[src/rtl/firebird7_in_gate1_tessent_data_mux_mc.sv]
// Per-channel functional/IJTAG data mux with a settle hold on every source switch.
// Optional registered even parity per channel when TESSENT_DATA_MUX_PARITY_EN is defined.
module firebird7_in_gate1_tessent_data_mux_mc #(
  parameter int unsigned WIDTH  = 19,
  parameter int unsigned NUM_CH = 4,
  parameter int unsigned SETTLE = 2
) (
  input  logic                    ijtag_tck,
  input  logic                    ijtag_reset,
  input  logic [NUM_CH-1:0]       ijtag_select,
  input  logic [NUM_CH*WIDTH-1:0] functional_data_in,
  input  logic [NUM_CH*WIDTH-1:0] ijtag_data_in,
  output logic [NUM_CH*WIDTH-1:0] data_out,
  output logic [NUM_CH-1:0]       ijtag_active,
`ifdef TESSENT_DATA_MUX_PARITY_EN
  output logic [NUM_CH-1:0]       switch_busy,
  output logic [NUM_CH-1:0]       data_out_parity
`else
  output logic [NUM_CH-1:0]       switch_busy
`endif
);

  typedef enum logic [1:0] {
    StFunc  = 2'd0,
    StHoldI = 2'd1,
    StIjtag = 2'd2,
    StHoldF = 2'd3
  } state_e;

  // Hold count is loaded with SETTLE-1 so the output is frozen for exactly SETTLE edges.
  localparam int unsigned HoldInitInt = (SETTLE > 0) ? (SETTLE - 1) : 0;
  localparam logic [3:0]  HoldInit    = 4'(HoldInitInt);

  state_e                    r_state [NUM_CH];
  logic   [3:0]              r_cnt   [NUM_CH];
  logic   [NUM_CH*WIDTH-1:0] r_data;

  state_e                    w_state_d [NUM_CH];
  logic   [3:0]              w_cnt_d   [NUM_CH];
  logic   [NUM_CH-1:0]       w_load_f;
  logic   [NUM_CH-1:0]       w_load_i;
  logic   [NUM_CH*WIDTH-1:0] w_data_d;

  always_comb begin
    w_load_f = '0;
    w_load_i = '0;
    for (int unsigned c = 0; c < NUM_CH; c++) begin
      w_state_d[c] = r_state[c];
      w_cnt_d[c]   = r_cnt[c];
      unique case (r_state[c])
        StFunc: begin
          if (ijtag_select[c]) begin
            if (SETTLE == 0) begin
              w_state_d[c] = StIjtag;
              w_load_i[c]  = 1'b1;
            end else begin
              w_state_d[c] = StHoldI;
              w_cnt_d[c]   = HoldInit;
            end
          end else begin
            w_load_f[c] = 1'b1;
          end
        end
        StHoldI: begin
          // Abort wins over expiry.
          if (!ijtag_select[c]) begin
            w_state_d[c] = StFunc;
            w_cnt_d[c]   = '0;
            w_load_f[c]  = 1'b1;
          end else if (r_cnt[c] == 4'd0) begin
            w_state_d[c] = StIjtag;
            w_load_i[c]  = 1'b1;
          end else begin
            w_cnt_d[c] = r_cnt[c] - 4'd1;
          end
        end
        StIjtag: begin
          if (!ijtag_select[c]) begin
            if (SETTLE == 0) begin
              w_state_d[c] = StFunc;
              w_load_f[c]  = 1'b1;
            end else begin
              w_state_d[c] = StHoldF;
              w_cnt_d[c]   = HoldInit;
            end
          end else begin
            w_load_i[c] = 1'b1;
          end
        end
        StHoldF: begin
          if (ijtag_select[c]) begin
            w_state_d[c] = StIjtag;
            w_cnt_d[c]   = '0;
            w_load_i[c]  = 1'b1;
          end else if (r_cnt[c] == 4'd0) begin
            w_state_d[c] = StFunc;
            w_load_f[c]  = 1'b1;
          end else begin
            w_cnt_d[c] = r_cnt[c] - 4'd1;
          end
        end
        default: begin
          w_state_d[c] = StFunc;
          w_cnt_d[c]   = '0;
        end
      endcase
    end
  end

  always_comb begin
    w_data_d = r_data;
    for (int unsigned c = 0; c < NUM_CH; c++) begin
      if (w_load_i[c]) begin
        w_data_d[c*WIDTH +: WIDTH] = ijtag_data_in[c*WIDTH +: WIDTH];
      end else if (w_load_f[c]) begin
        w_data_d[c*WIDTH +: WIDTH] = functional_data_in[c*WIDTH +: WIDTH];
      end
    end
  end

  always_ff @(posedge ijtag_tck) begin
    if (ijtag_reset) begin
      for (int unsigned c = 0; c < NUM_CH; c++) begin
        r_state[c] <= StFunc;
        r_cnt[c]   <= '0;
      end
      r_data <= '0;
    end else begin
      for (int unsigned c = 0; c < NUM_CH; c++) begin
        r_state[c] <= w_state_d[c];
        r_cnt[c]   <= w_cnt_d[c];
      end
      r_data <= w_data_d;
    end
  end

  assign data_out = r_data;

  always_comb begin
    ijtag_active = '0;
    switch_busy  = '0;
    for (int unsigned c = 0; c < NUM_CH; c++) begin
      ijtag_active[c] = (r_state[c] == StIjtag);
      switch_busy[c]  = (r_state[c] == StHoldI) || (r_state[c] == StHoldF);
    end
  end

`ifdef TESSENT_DATA_MUX_PARITY_EN
  logic [NUM_CH-1:0] r_parity;
  logic [NUM_CH-1:0] w_parity_d;

  // Parity of the next data value keeps it aligned with data_out on the same edge.
  always_comb begin
    w_parity_d = '0;
    for (int unsigned c = 0; c < NUM_CH; c++) begin
      w_parity_d[c] = ^w_data_d[c*WIDTH +: WIDTH];
    end
  end

  always_ff @(posedge ijtag_tck) begin
    if (ijtag_reset) begin
      r_parity <= '0;
    end else begin
      r_parity <= w_parity_d;
    end
  end

  assign data_out_parity = r_parity;
`endif

endmodule
[config.mk]
export PLATFORM = ihp-sg13g2
export DESIGN_NAME = firebird7_in_gate1_tessent_data_mux_mc
export DESIGN_NICKNAME = d
export VERILOG_FILES = /design/src/rtl/firebird7_in_gate1_tessent_data_mux_mc.sv
export SDC_FILE = /design/constraint.sdc
export NUM_CORES = 1
export LEC_CHECK = 0
export ABC_AREA = 1
export BUFFER_PORTS_ARGS = -buffer_cell sg13g2_buf_2
export CAP_MARGIN = 10
export CELL_PAD_IN_SITES_DETAIL_PLACEMENT = 1
export CELL_PAD_IN_SITES_GLOBAL_PLACEMENT = 1
export CORE_ASPECT_RATIO = 0.6
export CORE_MARGIN = 22
export CORE_UTILIZATION = 35
export DETAILED_ROUTE_END_ITERATION = 16
export HOLD_SLACK_MARGIN = 0.03
export PLACE_DENSITY = 0.85
export SYNTH_ARGS = -nofsm -noshare
export SYNTH_HDL_FRONTEND = slang
export SYNTH_SLANG_ARGS = --single-unit
[constraint.sdc]
create_clock -name ijtag_tck -period 1 [get_ports ijtag_tck]
set_input_delay 0.1 -clock ijtag_tck [delete_from_list [all_inputs] [get_ports ijtag_tck]]
set_output_delay 0.1 -clock ijtag_tck [all_outputs]
set_load 0.02 [all_outputs]
==> results.toml, run 1 <==
[run_status]
status = "finished, violations left"
violations = "fanout limit, setup timing"

[placement]
io_buffers = 241
post-dp-hpwl_um = 26000
gp_congestion = 0.582
pre_cts_ws_ps = -186

[min_path]
min_path_type = "input port to flop"

[timing]
skew_ps = 6.63
drv_slew = 0
setup_ws_ps = -134
drv_fanout = 1
finalCritPeriodShare_pct = 113
timing.hold.ws_ps = 53.0
tns_ps = -3740
setup_viol = 76
max_freq_mhz = 881
final_hold_viol_count = 0
max_slew_margin_pct = 91.0
worst_pin_slew_ps = 225
rsz0062_at_grt = "true"
finalCriticalPeriod_ps = 1130

[detailed_routing]
routed-via-count = 6491
wirelength_um = 34500
drc_errors = 0
viasPerCell = 4.98
ant_nets = 0
wl_metal4_um = 478
first_pass_iters = 4
drt_iter0_markers = 276
wl_metal3_um = 14100
routedWlPerCell_um = 26.4
metal2Wirelength_um = 19900

[power_and_ir_drop]
switchingPower_mw = 3.13
clkPwrFrac_pct = 28.3
pwr-share-seq_pct = 46.4
powerDensity_nw_per_um2 = 759
swShare_pct = 23.6
intPower_mw = 10.1
power_frac_comb_pct = 25.3
p_leak_nw = 900
ir_worst_vdd_mv = 9.65

[critical_path]
end_kind = "flop"
path_common_cell = "nor2_1"
cp_cell_sequence = "nor3_2 > nand3_1 > nand2_2 > buf_8 > buf_1 > nor2_1 > nor2_1 > nor2b_1"
max_stage_delay_ps = 190
worstPathArrival_ps = 1300
cp.required_ps = 1170
critPathLaunchType = "flop"
worst_path_max_delay_cell = "dfrbpq_1"
critical_path_class = "flop to flop"
crit_fanout = 3

[logic_synthesis]
yosysTopAreaCellShare_pct = 42.5
yosys_warnings = 1
synth_area_per_cell_sq_um = 14.0
synth-simple-area-share_pct = 45.6
netlist_area_sq_um = 11500
synth-seq-cells = 100
syn_inst = 824
synth_compound_area_share_pct = 2.52
synth_seq_area_share_pct = 42.5
synth_comb_area_leader = "simple AND/OR/NAND/NOR gates"
synth-xor-area-share_pct = 0.504
muxShareOfSynthArea_pct = 0
yosys-top-cells-area = "dfrbpq_1 43%, nor2_1 11%, nor2b_1 9.8%, nand2_1 9.1%, nand3_1 6.6%"
synth_area_leader_cell = "dfrbpq_1"
synthDistinctLibCells = 19

[layout]
area_delta_synth_final_pct = 51.6
layout-drive-gt1-share_pct = 45.1
n_antenna_cell = 0
num-nets-final = 1452
nFillCells = 2258
final_common_cell = "buf_2"
post-route-util_pct = 54.9
final_cell_mix = "264 x buf_2, 105 x nor2b_1, 100 x tiehi"

[global_routing]
overflow = 0
gr-usage-all-layers_pct = 8.11
grt_pass1_vias = 7131
grt_max_degree = 17
antenna_found_initial = 0
grt_pass1_wl_um = 48700

[floorplan]
tap-cell-count = 0
rows = 36
die_w_um = 278
ios = 242
dieHeight_um = 184
core_sq_um = 31800
initial_core_util_pct = 36.2
die_area_sq_um = 51300

[clock_network]
cts_tree = "done"
clock-root-buffer = "buf_8"
clock_path_buffers = 2
clk_latency_ps = 290
cts_sinks = 100
h-tree-depth = 4
cts_made_buffers = 17
clk_pin_slew_ps = 30

[flow_run]
maxCapViolations = 0
-- flip-flops by register name (all words and copies together) (netlist names) --
signal,count
r_state,8
r_cnt,16
data_out,76
-- synthesized netlist by cell type (all sizes together) --
cell type,n
buf,59
o21ai,12
inv,12
nor2b,160
nor2,176
tiehi,1
nor3,8
nand2,188
xor2,4
dfrbpq,100
nand3,84
a21oi,20
-- power groups by stage --
stage                     registers (mW)  logic [mW]  clock network [mW]
after floorplan                     6.36        1.47                   0
after global placement              6.16        2.51                   0
after global routing                6.19        3.63                3.95
final                               6.15        3.35                3.75
after CTS                           6.14        2.96                3.80
after detailed placement            6.17        2.59                   0
-- metal layers --
layer,share of wire (%),GRT usage (%)
Metal2,58,20.3
Metal3,41,13.0
Metal4,1.4,0
Metal5,0,0
-- final timing paths --
kind	from	endpoint	cells past startpoint	slack, ps
setup / recovery	r_cnt[0][0]	data_out[7]	8	-130
hold / removal	ijtag_data_in[42]	data_out[42]	4	50
setup reg to reg	r_cnt[0][0]	data_out[7]	8	-130
hold reg to reg	r_cnt[2][2]	r_cnt[2][2]	2	320
-- layout make-up --
class | count | area (sq um) | area share, %
multi-input combinational | 652 | 6160 | 35.3
sequential | 100 | 4920 | 28.2
timing repair buffer | 411 | 4770 | 27.3
clock buffer | 17 | 749 | 4.29
inverter | 12 | 65.3 | 0.374
tie | 100 | 726 | 4.16
clock inverter | 12 | 65.3 | 0.374
-- worst max-delay path: cells and delay by family, from the launching register on --
family	cells	cell delay [ps]
DFF	1	190
and+or+nand+nor	6	620
buffers and inverters	2	200
-- kinds of logic (layout without fill, tap and decap cells) --
family | count (synthesis) | count (layout)
AND/OR/NAND/NOR | 616 | 616
flip-flops | 100 | 100
buffers and inverters | 71 | 452
AO/OA/AOI/OAI | 32 | 32
XOR/XNOR | 4 | 4
other | 1 | 100
-- stage by stage --
| stage | instances | total power, mW | instance area (sq um) |
|---|---|---|---|
| 3_3_place_gp | 1225 | 8.66 | 14800 |
| 5_1_grt | 1304 | 13.8 | 17500 |
| 4_1_cts | 1290 | 12.9 | 16600 |
| 3_5_place_dp | 1226 | 8.76 | 14800 |
| 2_1_floorplan | 923 | 7.84 | 12200 |
| 6_report | 1304 | 13.3 | 17500 |
-- repair_timing --
action,in CTS,in global routing
gates resized for setup,115,133
pin swaps,19,26
setup endpoints to repair,79,92
endpoints found under the hold margin,12,0
hold buffers,12,0
setup buffers,25,21
Note: power is estimated with default switching activity, not from simulation.
==> run 2, diff against run 1 <==
--- a/config.mk
+++ b/config.mk
@@ -14,6 +14,7 @@
 export CORE_MARGIN = 22
 export CORE_UTILIZATION = 35
 export DETAILED_ROUTE_END_ITERATION = 16
+export GPL_TIMING_DRIVEN = 0
 export HOLD_SLACK_MARGIN = 0.03
 export PLACE_DENSITY = 0.85
 export SYNTH_ARGS = -nofsm -noshare
==> results.toml, run 2 (same netlist as run 1, synthesis figures left out) <==
[run_status]
status = "finished, violations left"
violations = "fanout limit, setup timing"

[clock_network]
cts_tree = "done"
clk_pin_slew_ps = 30
cts_made_buffers = 17
h-tree-depth = 4
clock-root-buffer = "buf_8"
clock_path_buffers = 2
clk_latency_ps = 300
cts_sinks = 100

[floorplan]
ios = 242
tap-cell-count = 0
die_area_sq_um = 51300
initial_core_util_pct = 36.2
rows = 36
core_sq_um = 31800
die_w_um = 278
dieHeight_um = 184

[placement]
place_area_sq_um = 14800
gp_congestion = 0.587
post-dp-hpwl_um = 28300
pre_cts_ws_ps = -802
io_buffers = 240

[timing]
worst_pin_slew_ps = 277
rsz0062_at_grt = "true"
setup_viol = 81
final_hold_viol_count = 0
drv_slew = 0
max_slew_margin_pct = 88.9
finalCritPeriodShare_pct = 126
max_freq_mhz = 794
skew_ps = 6.21
timing.hold.ws_ps = 50.4
setup_ws_ps = -259
finalCriticalPeriod_ps = 1260
drv_fanout = 1

[critical_path]
r2r_cells = 9
worstPathArrival_ps = 1420
cp.required_ps = 1160
worst_path_max_delay_cell = "dfrbpq_2"
end_kind = "flop"
max_stage_delay_ps = 190
r2r-start = "r_cnt[3][2]"
path_common_cell = "buf_16"
critPathLaunchType = "flop"
regToRegSetupSlack_ps = -260
crit_end = "data_out[64]"
cp-startpoint = "r_cnt[3][2]"
critical_path_class = "flop to flop"
worstReg2RegEnd = "data_out[64]"
crit_fanout = 7
cp_cell_sequence = "nor3_2 > nand3_1 > nand2_2 > buf_8 > buf_16 > buf_16 > nor2_2 > nor2_1 > nor2b_1"

[detailed_routing]
routedWlPerCell_um = 30.4
routed-via-count = 6963
drt_iter0_markers = 318
wirelength_um = 40900
drc_errors = 0
ant_nets = 0
viasPerCell = 5.18
first_pass_iters = 5

[global_routing]
gr-usage-all-layers_pct = 9.53
grt_pass1_vias = 7344
overflow = 0
grt_pass1_wl_um = 55700
grt_max_degree = 17
antenna_found_initial = 0

[layout]
area_delta_synth_final_pct = 64.7
nFillCells = 2158
largest_reg_flops = 76
final_area_sq_um = 19000
layout-drive-gt1-share_pct = 47.5
final_common_cell = "buf_2"
final_cell_mix = "270 x buf_2, 116 x nor2_1, 101 x nand2_2"
num-nets-final = 1493
post-route-util_pct = 59.6
n_antenna_cell = 0

[power_and_ir_drop]
powerDensity_nw_per_um2 = 737
ir_worst_vdd_mv = 11.9
power_mw = 14.0
p_leak_nw = 841

[flow_run]
maxCapViolations = 0

[min_path]
min_path_type = "input port to flop"
==> run 2: worst min path at each step <==
stage,startpoint,to,slack [ps],depth (start not counted)
after global routing,ijtag_data_in[36],data_out[36],30,4
final,ijtag_data_in[36],data_out[36],50,4
after global placement,r_cnt[0][2],r_cnt[0][2],310,2
after floorplan,ijtag_data_in[10],data_out[10],270,3
after CTS,ijtag_data_in[70],data_out[70],30,4
after detailed placement,r_cnt[1][3],r_cnt[1][3],310,2
==> run 2: cell type report <==
| cell class | count | area [sq um] | area share [%] |
|---|---|---|---|
| multi-input cells | 652 | 6150 | 32.4 |
| repair buffers | 401 | 5210 | 27.5 |
| flip-flops and latches | 100 | 4930 | 26.0 |
| plain buffers | 51 | 1070 | 5.66 |
| clock buffers | 17 | 749 | 3.95 |
| tie cells | 100 | 726 | 3.83 |
| clock inverters | 12 | 65.3 | 0.344 |
| inverters | 12 | 65.3 | 0.344 |
==> run 2: what timing repair did <==
action                                  4_1_cts  5_1_grt
endpoints found under the hold margin        10        1
resized for setup                           259      147
endpoints found under the setup margin       94       97
pin swaps                                    26       30
setup buffers                               105       43
hold buffers                                 10        1
gates cloned                                  0        0
==> run 2: critical path: cells and delay by family, from the launching register on <==
family / cells / cell delay, ps
buffers and inverters: 3 / 250
AND/OR/NAND/NOR: 6 / 690
flip-flops: 1 / 190
==> run 2: power breakdown <==
group	switching, mW	internal [mW]
Sequential	0.181	5.98
Combinational	1.84	2.22
Clock	1.34	2.43
Total	3.36	10.6
==> run 2: layer usage <==
metal	routed length, um	GRT usage [%]	share of wire [%]
Metal2	22600	23.9	55
Metal3	17500	15.3	43
Metal4	804	0	2.0
Metal5	0	0	0
==> run 2: through the flow <==
step / TNS (ps) / std cells
floorplan: 0 / 923
global placement: -12050 / 1163
detailed placement: -48620 / 1214
CTS: -7390 / 1330
global route: -18830 / 1345
finish: -13130 / 1345
==> run 3, diff against run 2 <==
--- a/config.mk
+++ b/config.mk
@@ -12,11 +12,11 @@
 export CELL_PAD_IN_SITES_GLOBAL_PLACEMENT = 1
 export CORE_ASPECT_RATIO = 0.6
 export CORE_MARGIN = 22
-export CORE_UTILIZATION = 35
+export CORE_UTILIZATION = 39
 export DETAILED_ROUTE_END_ITERATION = 16
 export GPL_TIMING_DRIVEN = 0
 export HOLD_SLACK_MARGIN = 0.03
-export PLACE_DENSITY = 0.85
+export PLACE_DENSITY = 0.89
 export SYNTH_ARGS = -nofsm -noshare
 export SYNTH_HDL_FRONTEND = slang
 export SYNTH_SLANG_ARGS = --single-unit
==> constraint.sdc (replaced) <==
create_clock -name ijtag_tck -period 1.4 [get_ports ijtag_tck]
set_input_delay 0.14 -clock ijtag_tck [delete_from_list [all_inputs] [get_ports ijtag_tck]]
set_output_delay 0.14 -clock ijtag_tck [all_outputs]
set_load 0.02 [all_outputs]
==> results.toml, run 3 (same netlist as run 1, synthesis figures left out) <==
[timing]
final_hold_viol_count = 0
setup_ws_ps = 77.7
worst_pin_slew_ps = 266
skew_ps = 7.35
drv_slew = 0
timing.hold.ws_ps = 86.6
drv_fanout = 1
finalCritPeriodShare_pct = 94.5
setup_viol = 0
max_freq_mhz = 756
finalCriticalPeriod_ps = 1320
max_slew_margin_pct = 89.4

[layout]
layout-drive-gt1-share_pct = 32.9
final_cell_mix = "267 x buf_2, 176 x nor2_1, 144 x nand2_1"
num-nets-final = 1415
final_common_cell = "buf_2"
largest_reg_flops = 76
post-route-util_pct = 54.4
n_antenna_cell = 0
area_delta_synth_final_pct = 38.3
final_area_sq_um = 15900

[placement]
gp_congestion = 0.569
post-dp-hpwl_um = 28000
place_area_sq_um = 14800
pre_cts_ws_ps = -374
io_buffers = 240

[detailed_routing]
ant_nets = 0
wirelength_um = 33500
metal2Wirelength_um = 18400
wl_metal3_um = 14300
maxUsedRoutingLayer = "Metal4"
viasPerCell = 4.94
drc_errors = 0
first_pass_iters = 4
routed-via-count = 6258
drt_iter0_markers = 183
wl_metal4_um = 756
routedWlPerCell_um = 26.4

[clock_network]
clock_path_buffers = 2
cts_tree = "done"
clock-root-buffer = "buf_8"
h-tree-depth = 4
cts_made_buffers = 17
cts_sinks = 100
hold_buffers = 0
clk_pin_slew_ps = 30
clk_latency_ps = 300

[global_routing]
overflow = 0
gr-usage-all-layers_pct = 9.30
grt_max_degree = 17
grt_pass1_vias = 6908
antenna_found_initial = 0
grt_pass1_wl_um = 49500

[power_and_ir_drop]
powerDensity_nw_per_um2 = 567
ir_worst_vdd_mv = 12.3
p_leak_nw = 807

[floorplan]
die_area_sq_um = 47100
core_sq_um = 29300
tap-cell-count = 0
die_w_um = 266
dieHeight_um = 177
ios = 242
initial_core_util_pct = 39.3
rows = 35

[flow_run]
maxCapViolations = 0

[critical_path]
end_kind = "flop"
cp.required_ps = 1570
max_stage_delay_ps = 190
crit_family = "simple AND/OR/NAND/NOR gates"
critPathLaunchType = "flop"
critical_path_buf_inv_count = 5
cp_cell_sequence = "nor3_2 > nand3_1 > buf_2 > nand2_2 > buf_8 > buf_4 > buf_8 > buf_4 > nand2_1 > nor2b_2 > nor2b_1"
critical_path_class = "flop to flop"
worst_path_max_delay_cell = "dfrbpq_2"
worstPathArrival_ps = 1490
crit_fanout = 8

[run_status]
status = "finished, violations left"
violations = "fanout limit"

[min_path]
min_path_type = "input port to flop"
-- run 3: area by class of cell --
| cell class | count | area, sq um |
|---|---|---|
| plain buffers | 59 | 953 |
| clock inverters | 12 | 65.3 |
| fillers | 2153 | 13400 |
| repair buffers | 315 | 2850 |
| inverters | 12 | 65.3 |
| flip-flops and latches | 100 | 4910 |
| multi-input cells | 652 | 5600 |
| clock buffers | 17 | 749 |
| tie cells | 100 | 726 |
-- run 3: where the power goes --
group,internal [mW],switching [mW]
sequential,4.26,0.119
combinational,0.953,1.02
clock,1.74,0.935
total,6.95,2.08
-- run 3: timing repair --
action | CTS | global route
resized for setup | 20 | 28
pin swaps | 9 | 8
cloned | 0 | 0
setup endpoints to repair | 48 | 53
setup buffers | 19 | 6
-- run 3: final timing paths --
check | startpoint | endpoint | slack [ps] | cells past startpoint
worst max register to register | r_cnt[2][2] | data_out[51] | 80 | 11
worst min register to register | r_cnt[2][2] | r_cnt[2][2] | 320 | 2
worst min-delay path | ijtag_data_in[66] | data_out[66] | 90 | 4
worst max-delay path | r_cnt[2][2] | data_out[51] | 80 | 11
-- run 3: metrics by stage --
step	power, mW	instances	setup TNS (ps)
floorplan	5.60	923	0
global placement	6.20	1163	0
detailed placement	6.33	1214	-13900
CTS	9.06	1262	0
finish	9.03	1267	0
global route	9.41	1267	-53.5
-- run 3: layer usage --
| layer | GRT usage, % | vias up |
|---|---|---|
| Metal3 | 14.7 | 66 |
| Metal1 | - | 3428 |
| Metal2 | 22.9 | 2764 |
| Metal4 | 0.563 | 0 |
| Metal5 | 0 | - |
-- run 3: tightest hold or removal path: cells and delay by family --
family / cells / cell delay, ps
and+or+nand+nor: 3 / 150
buffers and inverters: 1 / 60
